File: src/rtl/multicycle_control.sv
// rtl/multicycle_control.sv - Moore control FSM for the multicycle MIPS datapath
//
// Sequences FETCH/DECODE/execute/writeback states for R-type, jr, j, jal,
// addi, slti, andi, ori, xori, lui, lw, sw, beq and bne, driving the
// datapath's write strobes and mux selects from the current state.
//
// Optional feature macro: MEM_WAIT_EN (memory handshake on mem_ready with
// an 8-bit wait counter and MEM_TIMEOUT abort).
//
// Ports:
//   clock, reset          rising-edge clock, synchronous active-high reset
//   opcode, funct         IR[31:26] and IR[5:0]
//   zero                  ALU zero flag (BRANCH)
//   mem_ready             memory done (MEM_WAIT_EN only)
//   PCWrite IorD IRWrite MemRead MemWrite MemtoReg RegWrite isJAL
//   RegDst[1:0] ALUSrcA ALUSrcB[1:0] ALUOp[2:0] PCSource[1:0]
//   state[3:0]            current state (debug)
//   instr_done            final cycle of each instruction
//   illegal               unsupported opcode seen in DECODE
//   mem_err               memory wait timeout
module multicycle_control #(
  parameter logic [5:0]  JR_FUNCT    = 6'b001000,
  parameter int unsigned MEM_TIMEOUT = 15
) (
  input  logic       clock,
  input  logic       reset,
  input  logic [5:0] opcode,
  input  logic [5:0] funct,
  input  logic       zero,
  input  logic       mem_ready,
  output logic       PCWrite,
  output logic       IorD,
  output logic       IRWrite,
  output logic       MemRead,
  output logic       MemWrite,
  output logic       MemtoReg,
  output logic       RegWrite,
  output logic       isJAL,
  output logic [1:0] RegDst,
  output logic       ALUSrcA,
  output logic [1:0] ALUSrcB,
  output logic [2:0] ALUOp,
  output logic [1:0] PCSource,
  output logic [3:0] state,
  output logic       instr_done,
  output logic       illegal,
  output logic       mem_err
);

  typedef enum logic [3:0] {
    S_FETCH    = 4'd0,
    S_DECODE   = 4'd1,
    S_MEMADDR  = 4'd2,
    S_MEMREAD  = 4'd3,
    S_MEMWB    = 4'd4,
    S_MEMWRITE = 4'd5,
    S_REXEC    = 4'd6,
    S_RWB      = 4'd7,
    S_IEXEC    = 4'd8,
    S_IWB      = 4'd9,
    S_BRANCH   = 4'd10,
    S_JUMP     = 4'd11,
    S_JAL      = 4'd12,
    S_JR       = 4'd13
  } state_e;

  localparam logic [5:0] OP_RTYPE = 6'b000000;
  localparam logic [5:0] OP_J     = 6'b000010;
  localparam logic [5:0] OP_JAL   = 6'b000011;
  localparam logic [5:0] OP_BEQ   = 6'b000100;
  localparam logic [5:0] OP_BNE   = 6'b000101;
  localparam logic [5:0] OP_ADDI  = 6'b001000;
  localparam logic [5:0] OP_SLTI  = 6'b001010;
  localparam logic [5:0] OP_ANDI  = 6'b001100;
  localparam logic [5:0] OP_ORI   = 6'b001101;
  localparam logic [5:0] OP_XORI  = 6'b001110;
  localparam logic [5:0] OP_LUI   = 6'b001111;
  localparam logic [5:0] OP_LW    = 6'b100011;
  localparam logic [5:0] OP_SW    = 6'b101011;

  state_e state_q, state_d;

`ifdef MEM_WAIT_EN
  localparam logic [7:0] TIMEOUT_LAST = 8'(MEM_TIMEOUT - 1);
  logic [7:0] wait_cnt_q, wait_cnt_d;
  logic       mem_state;
  logic       timeout;

  // Counter holds the number of cycles already spent waiting in this state.
  assign mem_state = (state_q == S_FETCH) || (state_q == S_MEMREAD) ||
                     (state_q == S_MEMWRITE);
  assign timeout   = mem_state && !mem_ready && (wait_cnt_q == TIMEOUT_LAST);

  always_comb begin
    wait_cnt_d = '0;
    if (mem_state && !mem_ready && !timeout) begin
      wait_cnt_d = wait_cnt_q + 8'd1;
    end
  end
`else
  logic unused_mem_wait;
  assign unused_mem_wait = mem_ready ^ (^8'(MEM_TIMEOUT));
`endif

  always_ff @(posedge clock) begin
    if (reset) begin
      state_q <= S_FETCH;
`ifdef MEM_WAIT_EN
      wait_cnt_q <= '0;
`endif
    end else begin
      state_q <= state_d;
`ifdef MEM_WAIT_EN
      wait_cnt_q <= wait_cnt_d;
`endif
    end
  end

  assign state = state_q;

  always_comb begin
    state_d    = state_q;
    PCWrite    = 1'b0;
    IorD       = 1'b0;
    IRWrite    = 1'b0;
    MemRead    = 1'b0;
    MemWrite   = 1'b0;
    MemtoReg   = 1'b0;
    RegWrite   = 1'b0;
    isJAL      = 1'b0;
    RegDst     = 2'b00;
    ALUSrcA    = 1'b0;
    ALUSrcB    = 2'b00;
    ALUOp      = 3'b000;
    PCSource   = 2'b00;
    instr_done = 1'b0;
    illegal    = 1'b0;
    mem_err    = 1'b0;

    case (state_q)
      S_FETCH: begin
        MemRead = 1'b1;
        ALUSrcB = 2'b01;
`ifdef MEM_WAIT_EN
        if (mem_ready) begin
          IRWrite = 1'b1;
          PCWrite = 1'b1;
          state_d = S_DECODE;
        end else if (timeout) begin
          mem_err    = 1'b1;
          instr_done = 1'b1;
          state_d    = S_FETCH;
        end
`else
        IRWrite = 1'b1;
        PCWrite = 1'b1;
        state_d = S_DECODE;
`endif
      end
      S_DECODE: begin
        // Speculatively form the branch target into ALUOut.
        ALUSrcB = 2'b11;
        case (opcode)
          OP_LW, OP_SW:   state_d = S_MEMADDR;
          OP_RTYPE:       state_d = (funct == JR_FUNCT) ? S_JR : S_REXEC;
          OP_ADDI, OP_SLTI, OP_ANDI, OP_ORI, OP_XORI, OP_LUI:
                          state_d = S_IEXEC;
          OP_BEQ, OP_BNE: state_d = S_BRANCH;
          OP_J:           state_d = S_JUMP;
          OP_JAL:         state_d = S_JAL;
          default: begin
            illegal    = 1'b1;
            instr_done = 1'b1;
            state_d    = S_FETCH;
          end
        endcase
      end
      S_MEMADDR: begin
        ALUSrcA = 1'b1;
        ALUSrcB = 2'b10;
        state_d = (opcode == OP_LW) ? S_MEMREAD : S_MEMWRITE;
      end
      S_MEMREAD: begin
        MemRead = 1'b1;
        IorD    = 1'b1;
`ifdef MEM_WAIT_EN
        if (mem_ready) begin
          state_d = S_MEMWB;
        end else if (timeout) begin
          mem_err    = 1'b1;
          instr_done = 1'b1;
          state_d    = S_FETCH;
        end
`else
        state_d = S_MEMWB;
`endif
      end
      S_MEMWB: begin
        RegWrite   = 1'b1;
        MemtoReg   = 1'b1;
        instr_done = 1'b1;
        state_d    = S_FETCH;
      end
      S_MEMWRITE: begin
        MemWrite = 1'b1;
        IorD     = 1'b1;
`ifdef MEM_WAIT_EN
        if (mem_ready) begin
          instr_done = 1'b1;
          state_d    = S_FETCH;
        end else if (timeout) begin
          mem_err    = 1'b1;
          instr_done = 1'b1;
          state_d    = S_FETCH;
        end
`else
        instr_done = 1'b1;
        state_d    = S_FETCH;
`endif
      end
      S_REXEC: begin
        ALUSrcA = 1'b1;
        ALUOp   = 3'b010;
        state_d = S_RWB;
      end
      S_RWB: begin
        RegWrite   = 1'b1;
        RegDst     = 2'b01;
        instr_done = 1'b1;
        state_d    = S_FETCH;
      end
      S_IEXEC: begin
        ALUSrcA = 1'b1;
        ALUSrcB = 2'b10;
        case (opcode)
          OP_SLTI: ALUOp = 3'b011;
          OP_ANDI: ALUOp = 3'b100;
          OP_ORI:  ALUOp = 3'b101;
          OP_XORI: ALUOp = 3'b110;
          OP_LUI:  ALUOp = 3'b111;
          default: ALUOp = 3'b000;
        endcase
        state_d = S_IWB;
      end
      S_IWB: begin
        RegWrite   = 1'b1;
        instr_done = 1'b1;
        state_d    = S_FETCH;
      end
      S_BRANCH: begin
        ALUSrcA    = 1'b1;
        ALUOp      = 3'b001;
        PCSource   = 2'b01;
        PCWrite    = (opcode == OP_BNE) ? ~zero : zero;
        instr_done = 1'b1;
        state_d    = S_FETCH;
      end
      S_JUMP: begin
        PCSource   = 2'b10;
        PCWrite    = 1'b1;
        instr_done = 1'b1;
        state_d    = S_FETCH;
      end
      S_JAL: begin
        // PC still holds PC+4 this cycle, so it is the link value.
        PCSource   = 2'b10;
        PCWrite    = 1'b1;
        RegWrite   = 1'b1;
        RegDst     = 2'b10;
        isJAL      = 1'b1;
        instr_done = 1'b1;
        state_d    = S_FETCH;
      end
      S_JR: begin
        PCSource   = 2'b11;
        PCWrite    = 1'b1;
        instr_done = 1'b1;
        state_d    = S_FETCH;
      end
      default: state_d = S_FETCH;
    endcase

    // An instruction interrupted by reset must not write anything.
    if (reset) begin
      {PCWrite, IorD, IRWrite, MemRead, MemWrite, MemtoReg, RegWrite, isJAL} = '0;
      {RegDst, ALUSrcA, ALUSrcB, ALUOp, PCSource} = '0;
      {instr_done, illegal, mem_err} = '0;
    end
  end

endmodule
File: config.mk
export PLATFORM = asap7
export DESIGN_NAME = multicycle_control
export DESIGN_NICKNAME = d
export VERILOG_FILES = /design/src/rtl/multicycle_control.sv
export SDC_FILE = /design/constraint.sdc
export NUM_CORES = 1
export LEC_CHECK = 0
export ABC_AREA = 1
export ABC_CLOCK_PERIOD_IN_PS = 185
export BUFFER_PORTS_ARGS = -buffer_cell BUFx2_ASAP7_75t_R
export CAP_MARGIN = 0
export CORE_ASPECT_RATIO = 1.75
export CORE_UTILIZATION = 40
export CORNER = BC
export CTS_CLUSTER_DIAMETER = 10
export DETAILED_ROUTE_END_ITERATION = 6
export MAX_ROUTING_LAYER = M5
export PLACE_DENSITY = 0.67
export RECOVER_POWER = 25
export SYNTH_ARGS = -nofsm -noshare
export SYNTH_HDL_FRONTEND = slang
export SYNTH_SLANG_ARGS = --single-unit
File: constraint.sdc
# times in ps, capacitances in fF
create_clock -name clock -period 185 [get_ports clock]
set_input_delay 37 -clock clock [delete_from_list [all_inputs] [get_ports clock]]
set_output_delay 37 -clock clock [all_outputs]
set_load 5 [all_outputs]
* Yosys cells after proc, flatten, opt, wreduce, memory -nomap -nowiden
Cells that the tools add are included.
Word-level totals: register bits after elaboration 4, output and inout bits 25, word-level logic and storage cells 79
Operators by class: eq/ne operators 26, multiplexer cells 37, bitwise operators 1, reduce and logical (&&, ||, !) cells 14
Operators by type and width (number):
- case mux 4 bit (6 select lines) | 2
- == test 6 x 4 -> 1 bit (second input constant) | 7
- == test 4 bit (second input constant) | 6
- two-way mux 1 bit | 22
- == test 4 x 3 -> 1 bit (second input constant) | 4
- case mux 3 bit (5 select lines) | 1
- OR reduction 13 bit | 1
- == test 6 x 2 -> 1 bit (second input constant) | 2
- == test 6 x 3 -> 1 bit (second input constant) | 2
- == test 6 bit (second input constant) | 2
- case mux 2 bit (3 select lines) | 2
- OR reduction 2 bit | 6
- OR reduction 4 bit | 3
- case mux 3 bit (3 select lines) | 1
- == test 4 x 2 -> 1 bit (second input constant) | 2
- OR reduction 8 bit | 1
- zero test 6 bit | 1
- two-way mux 2 bit | 3
- two-way mux 3 bit | 2
- OR reduction 6 bit | 1
- == test 4 x 1 -> 1 bit (second input constant) | 1
- zero test 4 bit | 1
- two-way mux 4 bit | 1
- case mux 1 bit (2 select lines) | 2
- 2 further kinds | 2

* Depth between registers and ports, before layout
Gate-level depths: netlist (run 1).
word-level depth 5, depth in mapped cells 9, depth with buffers taken out 8

* Least setup slack after synthesis (run 1)
OpenSTA, ideal clock, no wires.
path type flip-flop to output port, from register state_q[2], in the netlist state[2], to output port instr_done, arrival time 155.9 ps, required time 148.0 ps, path slack -7.9 ps, cell stages (with the launch flop) 8, cells stage by stage DFFHQNx1 -> INVx3 -> NOR2x2 -> AND3x4 -> NOR2x1 -> NAND2x1 -> OAI21x1 -> NAND2x2
On the way: longest elaborated chain between the ends 4, elaborated cells between the ends (all ways) 12, those cells by class 9 x eq/ne; 2 x mux; 1 x reduce/logical
Ends and longest elaborated chain:
- from (decl) | line 81 | state_e state_q, state_d;
- from (signal assigned) | line 112 | state_q <= state_d;
- == test 4 bit / == test 4 x 3 -> 1 bit (equally long branches) | line 140 | case (state_q)
- OR reduction 8 bit (no source line)
- case mux 1 bit (2 select lines) (*) | line 140
- two-way mux 1 bit (*) | line 284 | if (reset) begin
- to (decl) | line 45 | output logic instr_done,
Mark *: on every way between the ends. The rest lies on a longest branch, timed or not.

* Worst setup path after layout (run 1)
from register state_q[2], in the netlist state[2], to output port PCWrite
On the way: longest elaborated chain between the ends 4, elaborated cells between the ends (all ways) 8, those cells by class 4 x eq/ne; 2 x mux; 2 x reduce/logical
Ends and longest elaborated chain:
- == test 4 bit / zero test 4 bit (equally long branches) | line 140
- OR reduction 4 bit (no source line)
- case mux 1 bit (2 select lines) (*) | line 140
- two-way mux 1 bit (*) | line 284
- to (decl) | line 31 | output logic PCWrite,
Marked as above.

==> results.tsv, run 1 <==
stage	metric	value	unit
placement	place.detailed.hpwl	339	um
sta	hold_ws	50.3	ps
floorplan	rows	29	
routing	vias	1460	
global_routing	overflow	0	
finish	layout_common_cells	BUFx3, NOR2x1, BUFx2	
routing	ant_nets	0	
sta	finalMaxSlewViolations	0	
critical_path	r2r_slack	5	ps
pwr	p_seq_share	15.5	%
yosys	netlist_area	14.9	um^2
placement	port_buffers	38	
floorplan	num_io_pins	41	
global_routing	top_usage_layer	M3	
global_routing	grt_use_m2	10.8	%
finish	n_antenna_cell	0	
yosys	syn-mean-instance-area	0.105	um^2
floorplan	fp.dieW	6.62	um
routing	wire_per_inst	1.39	um
routing	remaining_drc_errors	0	
placement	dpl.cell_count	270	
critical_path	worstSetupPathType	flop to output port	
pwr	p_int	0.000144	W
critical_path	timing.rr.start	state[2]	
placement	dp_slack	-19.5	ps
clocking	clk_pin_slew_worst_paths	9	ps
clocking	ctsLongestPathBuffers	2	
pwr	switching_share	40.2	%
status	status	complete, but fails checks	
critical_path	reg2reg_depth	10	
pwr	p_comb_share	66.7	%
clocking	htree_levels	1	
finish	nets	244	
sta	setup_tns	-361	ps
pwr	p_per_area	9360	mW/mm^2
sta	clock_skew	1.46	ps
yosys	syn_nets	158	
sta	rsz0062_at_grt	yes	
yosys	synth_cell_types	30	
global_routing	grt_pass1_wl	632	um
min_path	holdPathStages	4	
yosys	netlist_instances	142	
pwr	clock_power_share	17.8	%
critical_path	cp-start-kind	flop	
sta	hold_violations	0	
critical_path	path_max_fanout	5	
placement	gp_congestion	0.560	
placement	dpl-instance-area	22.4	um^2
finish	drive_gt1_share	62.1	%
clocking	clkLatencyLatePin	26	ps
min_path	hold_end	state[2]	
global_routing	grt_max_degree	14	
global_routing	first_global_vias	1530	
clocking	numCtsBuffers	3	
sta	fin_crit	219	ps
floorplan	die-area	66.7	um^2
routing	vias_per_cell	5.12	
finish	final_common_cell	BUFx3	
critical_path	cp.required	148	ps
routing	wl_m4	26	um
critical_path	endpoint_kind	output port	
critical_path	arrival	182	ps
clocking	root_buffer	BUFx2	
floorplan	core	35.9	um^2
routing	m2_length	116	um
sta	post-route-period-util	118	%
routing	dr.pass1.iters	2	
finish	largest_reg_flops	4	
critical_path	worstReg2RegEnd	state[0]	
sta	slew_headroom	90.0	%
routing	finalWirelength	397	um
floorplan	start_util	41.5	%
sta	finalWorstSetupSlack	-33.9	ps
global_routing	grt_usage	9.39	%
pwr	ir_drop	0.00378	V
sta	worstMarginPinSlew	32.1	ps
min_path	min_path_type	input pin to flop	
clocking	cts_tree	built	
global_routing	grt_use_m4	1.67	%
sta	timing.fmax	4570	MHz
yosys	synth-seq-area-share	7.82	%
global_routing	grtUsagem3	20.0	%
clocking	cts_num_sinks	4	
pwr	leakage	21.0	nW
min_path	min_from	opcode[3]	
yosys	ys_ff_latch	4	
routing	m3_length	246	um
status	failed_checks	setup timing	
sta	setup_violations	18	
routing	detail_route.iter0.violations	9	
finish	final_area	25.7	um^2
finish	final_cell_count_no_fill	285	
pwr	power_switching	0.0000969	W
finish	syn2layout_area_growth	72.3	%
floorplan	die_y	10.1	um
yosys	yosys_warnings	1	
job	cap_violations	0	
==> synthesized netlist by cell type, drive strengths merged <==
cell	n	area share (%)
NAND2	15	9.6
OA21	2	1.4
BUF	10	6.6
OAI21	7	5.5
AND2	11	6.8
XNOR2	1	1.1
NOR2	31	20
INV	18	7.0
AOI21	10	7.8
AND4	1	0.78
NAND3	9	9.7
OR3	1	0.59
AOI211	1	1.2
TIELO	1	0.29
DFFHQN	4	7.8
AND3	13	9.2
OR4	3	2.1
AO21	3	1.9
OR2	1	0.59
==> routing by layer <==
metal / up-vias / share of wire (%)
M7: - / 0
M6: 0 / 0
M5: 0 / 2.0
M4: 11 / 6.5
M3: 66 / 62
M2: 763 / 29
M1: 620 / -
==> cell type report <==
class / instances / area (um^2)
multi-input combinational: 109 / 12.4
inverter: 18 / 1.11
tap: 58 / 1.69
timing repair buffer: 91 / 8.95
fill: 214 / 10.2
clock buffer: 4 / 0.292
tie: 1 / 0.0437
sequential: 4 / 1.18
==> worst max path at each step <==
stage	slack, ps	cells past startpoint	startpoint	endpoint
6_report	-34	7	state[2]	PCWrite
5_1_grt	-40	7	state[2]	PCWrite
4_1_cts	-32	8	state[2]	instr_done
3_5_place_dp	-19	10	opcode[2]	instr_done
3_3_place_gp	-17	10	opcode[4]	instr_done
2_1_floorplan	-2	7	state[2]	instr_done
==> worst max-delay path: stages (launching register included) <==
cell and delay [ps]:
DFFHQNx2 51, INVx4 11, NOR2x2 14, AND3x4 23, OR2x2 18, AOI21x1 11
OAI21x1 9, BUFx3 17
==> timing repair <==
| action | 4_1_cts | 5_1_grt |
|---|---|---|
| setup buffers | 6 | 5 |
| gates resized for setup | 47 | 17 |
| pin swaps | 11 | 13 |
| hold buffers | 0 | 0 |
| setup endpoints to repair | 17 | 20 |
==> power groups by stage <==
stage	combinational [W]	sequential [W]	clock (W)
after floorplan	0.0000857	0.0000373	0
after global placement	0.000129	0.0000380	0
after detailed placement	0.000130	0.0000381	0
after CTS	0.000146	0.0000374	0.0000429
after global routing	0.000165	0.0000374	0.0000450
final	0.000161	0.0000374	0.0000428
==> per-stage QoR <==
stage / total power [W] / utilization, %
floorplan: 0.000123 / -
global placement: 0.000167 / 62.4
detailed placement: 0.000168 / 62.4
CTS: 0.000226 / 68.3
global route: 0.000248 / 71.5
finish: 0.000241 / 71.5
==> logic make-up (layout without fill, tap and decap cells) <==
kind of cell	Yosys count	in the layout	share of synthesized area (%)
and+or+nand+nor	85	85	59.4
buffers and inverters	28	113	13.7
AOI/OAI and AO/OA	23	23	17.7
DFF	4	4	7.82
other	1	1	0.293
xor gates and xnor gates	1	1	1.08
No activity file was read; power rests on OpenSTA's default activity.
==> inputs of run 2 (changes only) <==
==> constraint.sdc (replaced) <==
# times in ps, capacitances in fF
create_clock -name clock -period 185 [get_ports clock]
set_input_delay 27.75 -clock clock [delete_from_list [all_inputs] [get_ports clock]]
set_output_delay 27.75 -clock clock [all_outputs]
set_load 5 [all_outputs]
==> run 2 against run 1 <==
Compared with the run above: the flow still finishes with violations (setup timing); die area did not move; clock skew fell by 0.51 ps; via count fell by 4.7%; global-route usage fell by 0.37 points; wire length fell by 8.8%; register-to-register slack improved by 16 ps; largest power group unchanged; highest routed layer unchanged.
==> results.tsv, run 2 (synthesized netlist as in run 1, its figures left out) <==
stage	metric	value	unit	change
clocking	cts_tree	built		
placement	place.detailed.hpwl	331	um	-2.4%
clocking	ctsLongestPathBuffers	2		unchanged
finish	multi_input_area	12.1	um^2	-2.8%
clocking	root_buffer	BUFx2		
clocking	htree_levels	1		unchanged
critical_path	cp_slowest_cell	DFFHQNx1		
sta	finalMaxSlewViolations	0		unchanged
critical_path	timing.rr.start	state[2]		
critical_path	arrival	179	ps	-3 ps
sta	fin_crit	207	ps	-12.0 ps
pwr	p_per_area	9120	mW/mm^2	-2.6%
min_path	min_path_type	input pin to flop		
finish	largest_reg_flops	4		unchanged
floorplan	die_y	10.1	um	unchanged
finish	final_common_cell	BUFx3		
clocking	hold_buffers	0		unchanged
sta	worstMarginPinSlew	33.3	ps	+1.14 ps
status	status	complete, but fails checks		
placement	dpl-instance-area	21.8	um^2	-2.9%
critical_path	worstSetupPathType	flop to output port		
placement	gp_congestion	0.540		-3.7%
floorplan	fp.dieW	6.62	um	unchanged
global_routing	first_global_vias	1466		-4.2%
sta	post-route-period-util	112	%	-6.5 points
critical_path	path_delay_family	simple AND/OR/NAND/NOR gates		
sta	finalWorstSetupSlack	-21.9	ps	+12.0 ps
finish	final_area	23.4	um^2	-9.0%
sta	hold_violations	0		unchanged
min_path	min_from	opcode[3]		
finish	layout_common_cells	BUFx3, BUFx2, NOR2x1		
sta	timing.fmax	4830	MHz	+5.8%
global_routing	grt_usage	9.01	%	-0.37 points
critical_path	path_max_fanout	5		unchanged
floorplan	start_util	41.5	%	unchanged
job	cap_violations	0		unchanged
routing	dr.pass1.iters	2		unchanged
clocking	clk_pin_slew_worst_paths	7	ps	-2 ps
floorplan	num_io_pins	41		unchanged
global_routing	grt_pass1_wl	605	um	-4.3%
finish	seq_area	1.18	um^2	unchanged
sta	hold_ws	40.1	ps	-10.2 ps
finish	n_antenna_cell	0		unchanged
critical_path	crit_buf_inv	2		unchanged
clocking	clkLatencyLatePin	25	ps	about the same
clocking	numCtsBuffers	3		unchanged
sta	setup_violations	15		-3
global_routing	overflow	0		unchanged
finish	nFillCells	214		unchanged
sta	clock_skew	0.948	ps	-0.507 ps
routing	vias_per_cell	5.17		+0.94%
pwr	leakage	18.0	nW	-14%
global_routing	grt_max_degree	14		unchanged
routing	finalWirelength	362	um	-8.8%
critical_path	startpoint	state[2]		
routing	remaining_drc_errors	0		unchanged
finish	syn2layout_area_growth	56.8	%	
routing	wire_per_inst	1.35	um	-3.4%
finish	fin_util	65.1	%	-6.5 points
finish	drive_gt1_share	58.8	%	-3.3 points
routing	detail_route.iter0.violations	12		+3
routing	vias	1391		-4.7%
floorplan	die-area	66.7	um^2	unchanged
finish	nets	229		-6.1%
critical_path	worstPathCellList	INVx3, NOR2x2, AND3x1, NOR2x1, NAND2x1, OAI21x1, NAND2x2, BUFx6f		
critical_path	cp.required	157	ps	+9 ps
pwr	total_power	0.000213	W	-11%
routing	ant_nets	0		unchanged
status	failed_checks	setup timing		
floorplan	rows	29		unchanged
placement	port_buffers	38		unchanged
floorplan	core	35.9	um^2	unchanged
critical_path	cp-start-kind	flop		
critical_path	cpPeakStageDelay	46	ps	-5 ps
sta	rsz0062_at_grt	yes		
sta	slew_headroom	89.6	%	-0.36 points
critical_path	endpoint_kind	output port		
pwr	ir_drop	0.00256	V	-32%
clocking	cts_num_sinks	4		unchanged
==> run 2: layout make-up <==
| cell class | instances | area share (%) |
|---|---|---|
| tie | 1 | 0.187 |
| timing repair buffer | 76 | 30.2 |
| multi-input combinational | 109 | 51.7 |
| clock buffer | 3 | 0.935 |
| tap | 58 | 7.23 |
| inverter | 18 | 4.68 |
| sequential | 4 | 5.05 |
==> run 2: final timing paths <==
path / endpoint / slack, ps / depth (start not counted)
setup / recovery: instr_done / -22 / 8
hold / removal: state[2] / 40 / 4
setup reg to reg: state[3] / 21 / 7
hold reg to reg: state[1] / 81 / 4
==> run 2: metrics by stage <==
stage	std cells	setup TNS, ps	setup WS, ps
floorplan	142	0	1.39
global placement	264	-0.373	-0.373
detailed placement	264	-3.95	-2.81
CTS	269	-170	-21.3
global route	269	-253	-26.9
finish	269	-181	-21.9
==> run 2: timing repair <==
item | CTS | global route
hold endpoints to repair | 0 | 0
resized for setup | 35 | 6
setup buffers | 2 | 0
setup endpoints to repair | 15 | 17
pin swaps | 8 | 3
==> run 2: where the power goes <==
part            total, W  internal (W)  switching [W]
Combinational   0.000142     0.0000661      0.0000756
Sequential     0.0000380     0.0000361     0.00000193
Clock          0.0000336     0.0000213      0.0000123
Total           0.000213      0.000123      0.0000899
==> run 2: tightest hold or removal path, delay by kind of cell <==
family,cells,cell delay (ps)
buffers and inverters,2,31
AO/OA/AOI/OAI,2,16
==> run 2: routing by layer <==
metal  GRT usage [%]  vias up  part of all wire (%)  wire [um]
M6                 -        0                     0          0
M5              1.64        0                   2.8         10
M3              17.9       63                    60        219
M1                 -      589                     -          -
M4              1.29       11                   6.6         24
M2              11.8      728                    30        107
M7                 -        -                     0          0
==> inputs of run 3 (changes only) <==
- SETUP_SLACK_MARGIN: default -> 20.0
==> run 3 against run 2 <==
Compared with the run above: clock power increased by 25%; combinational power hardly changed; the flow still finishes with violations (setup timing); sequential share of layout area decreased by 0.32 points; register-to-register slack worse by 12 ps; wire length increased by 8.8%; count of clock-buffer cells in the layout up 1; setup slack lost 3.9 ps; non-clock buffer count up 10; core utilization rose by 4.4 points; fmax fell by 1.8%; via count rose by 2.7%; largest cell class unchanged.
==> results.tsv, run 3 (synthesized netlist as in run 1, its figures left out) <==
stage	metric	value	unit	change
clocking	clkLatencyLatePin	25	ps	about the same
sta	hold_violations	0		unchanged
critical_path	worstPathCellList	INVx4, NOR2x2, AND3x1, NOR2x1, NAND2x1, OAI21x1, NAND2x2, BUFx6f		
pwr	p_seq_share	16.7	%	-1.1 points
floorplan	num_io_pins	41		unchanged
routing	remaining_drc_errors	0		unchanged
floorplan	die-area	66.7	um^2	unchanged
job	cap_violations	0		unchanged
routing	top_layer	M5		
routing	ant_nets	0		unchanged
clocking	htree_levels	1		unchanged
floorplan	rows	29		unchanged
min_path	min_path_type	input pin to flop		
floorplan	start_util	41.5	%	unchanged
finish	largest_reg_flops	4		unchanged
global_routing	first_global_vias	1468		+0.14%
finish	n_antenna_cell	0		unchanged
routing	m3_length	251	um	+15%
critical_path	crit_buf_inv	2		unchanged
critical_path	path_max_fanout	5		unchanged
critical_path	arrival	183	ps	+4 ps
status	failed_checks	setup timing		
sta	hold_ws	40.3	ps	+0.270 ps
finish	nets	239		+4.4%
sta	fin_crit	211	ps	+3.88 ps
global_routing	grt_max_degree	14		unchanged
critical_path	cp-start-kind	flop		
routing	vias	1429		+2.7%
finish	syn2layout_area_growth	67.4	%	
status	status	complete, but fails checks		
sta	setup_violations	15		unchanged
clocking	cts_num_sinks	4		unchanged
pwr	switching_share	41.5	%	-0.66 points
min_path	min_from	opcode[3]		
sta	timing.fmax	4740	MHz	-1.8%
global_routing	overflow	0		unchanged
placement	place.detailed.hpwl	319	um	-3.5%
critical_path	path_delay_family	simple AND/OR/NAND/NOR gates		
finish	nFillCells	201		-6.1%
placement	dp_slack	-1.78	ps	+1.03 ps
finish	final_area	25.0	um^2	+6.7%
routing	m2_length	110	um	+2.8%
floorplan	core	35.9	um^2	unchanged
sta	clock_skew	1.94	ps	+0.994 ps
critical_path	cp.required	157	ps	about the same
finish	fin_util	69.5	%	+4.4 points
global_routing	grt_pass1_wl	604	um	-0.17%
clocking	ctsLongestPathBuffers	2		unchanged
global_routing	grt_usage	9.14	%	+0.13 points
routing	wire_per_inst	1.41	um	+4.6%
routing	finalWirelength	394	um	+8.8%
clocking	clk_pin_slew_worst_paths	9	ps	+2 ps
sta	slew_headroom	90.0	%	+0.36 points
critical_path	worstSetupPathType	flop to output port		
pwr	clock_power_share	19.1	%	+3.3 points
sta	setup_tns	-245	ps	-63.5 ps
pwr	p_comb_share	64.2	%	-2.2 points
pwr	p_per_area	8810	mW/mm^2	-3.5%
pwr	leakage	20.7	nW	+14%
routing	dr.pass1.iters	2		unchanged
placement	gp_congestion	0.542		+0.41%
finish	drive_gt1_share	61.7	%	+2.9 points
sta	worstMarginPinSlew	32.1	ps	-1.15 ps
pwr	p_int	0.000129	W	+4.2%
sta	post-route-period-util	114	%	+2.1 points
critical_path	cp_slowest_cell	DFFHQNx2		
critical_path	endpoint_kind	output port		
routing	vias_per_cell	5.10		-1.3%
sta	finalMaxSlewViolations	0		unchanged
pwr	power_switching	0.0000912	W	+1.4%
critical_path	cpPeakStageDelay	50	ps	+3 ps
routing	wl_m4	25	um	+4.2%
sta	finalWorstSetupSlack	-25.8	ps	-3.88 ps
finish	final_common_cell	BUFx3		
routing	detail_route.iter0.violations	16		+4
finish	layout_common_cells	BUFx3, NOR2x1, BUFx2, BUFx6f, NAND2x1		
clocking	numCtsBuffers	3		unchanged
placement	dpl-instance-area	21.5	um^2	-1.3%
critical_path	timing.rr.start	state[1]		
clocking	cts_tree	built		
sta	rsz0062_at_grt	yes		
placement	port_buffers	38		unchanged
floorplan	die_y	10.1	um	unchanged
critical_path	startpoint	state[2]		
floorplan	fp.dieW	6.62	um	unchanged
clocking	root_buffer	BUFx2		
pwr	ir_drop	0.00375	V	+47%
==> run 3: changes by cell type in the layout (fill, tap and decap cells not counted), sizes merged <==
cell  change
BUF      +11
==> run 3: power groups by stage <==
stage | Clock (W) | Combinational [W] | Sequential (W)
3_3_place_gp | 0 | 0.000120 | 0.0000374
6_report | 0.0000420 | 0.000141 | 0.0000367
2_1_floorplan | 0 | 0.0000861 | 0.0000373
3_5_place_dp | 0 | 0.000121 | 0.0000374
4_1_cts | 0.0000416 | 0.000136 | 0.0000368
5_1_grt | 0.0000442 | 0.000145 | 0.0000368
==> run 3: through the flow <==
stage | std cells | power, W
after floorplan | 142 | 0.000123
after global placement | 259 | 0.000157
after detailed placement | 259 | 0.000159
after CTS | 270 | 0.000215
after global routing | 280 | 0.000226
final | 280 | 0.000220
==> run 3: layout make-up <==
| class | instances | area, um^2 | share of cell area, % |
|---|---|---|---|
| inverter | 18 | 1.09 | 4.38 |
| tie | 1 | 0.0437 | 0.175 |
| tap | 58 | 1.69 | 6.78 |
| clock buffer | 4 | 0.292 | 1.17 |
| sequential | 4 | 1.18 | 4.73 |
| timing repair buffer | 86 | 8.53 | 34.2 |
| multi-input combinational | 109 | 12.1 | 48.6 |
==> run 3: layer usage <==
metal | up-vias | track usage (%)
M7 | - | -
M6 | 0 | -
M5 | 0 | 1.26
M4 | 7 | 1.35
M3 | 60 | 19.5
M2 | 752 | 10.7
M1 | 610 | -
==> run 3: tightest hold or removal path, cell delays in order <==
cell and delay (ps):
BUFx2 16, BUFx3 16, OAI21x1 9, AOI21x1 6
==> run 3: timing repair <==
action                                  CTS  global route
pin swaps                                15             7
setup buffers                             7            10
endpoints found under the setup margin   22            23
hold buffers                              0             0
gates resized for setup                  54             6
==> run 3: final timing paths <==
| path | to | slack (ps) | depth (start not counted) |
|---|---|---|---|
| setup reg to reg | state[3] | 9 | 8 |
| setup / recovery | instr_done | -26 | 8 |
| hold / removal | state[2] | 40 | 4 |
| hold reg to reg | state[0] | 89 | 5 |
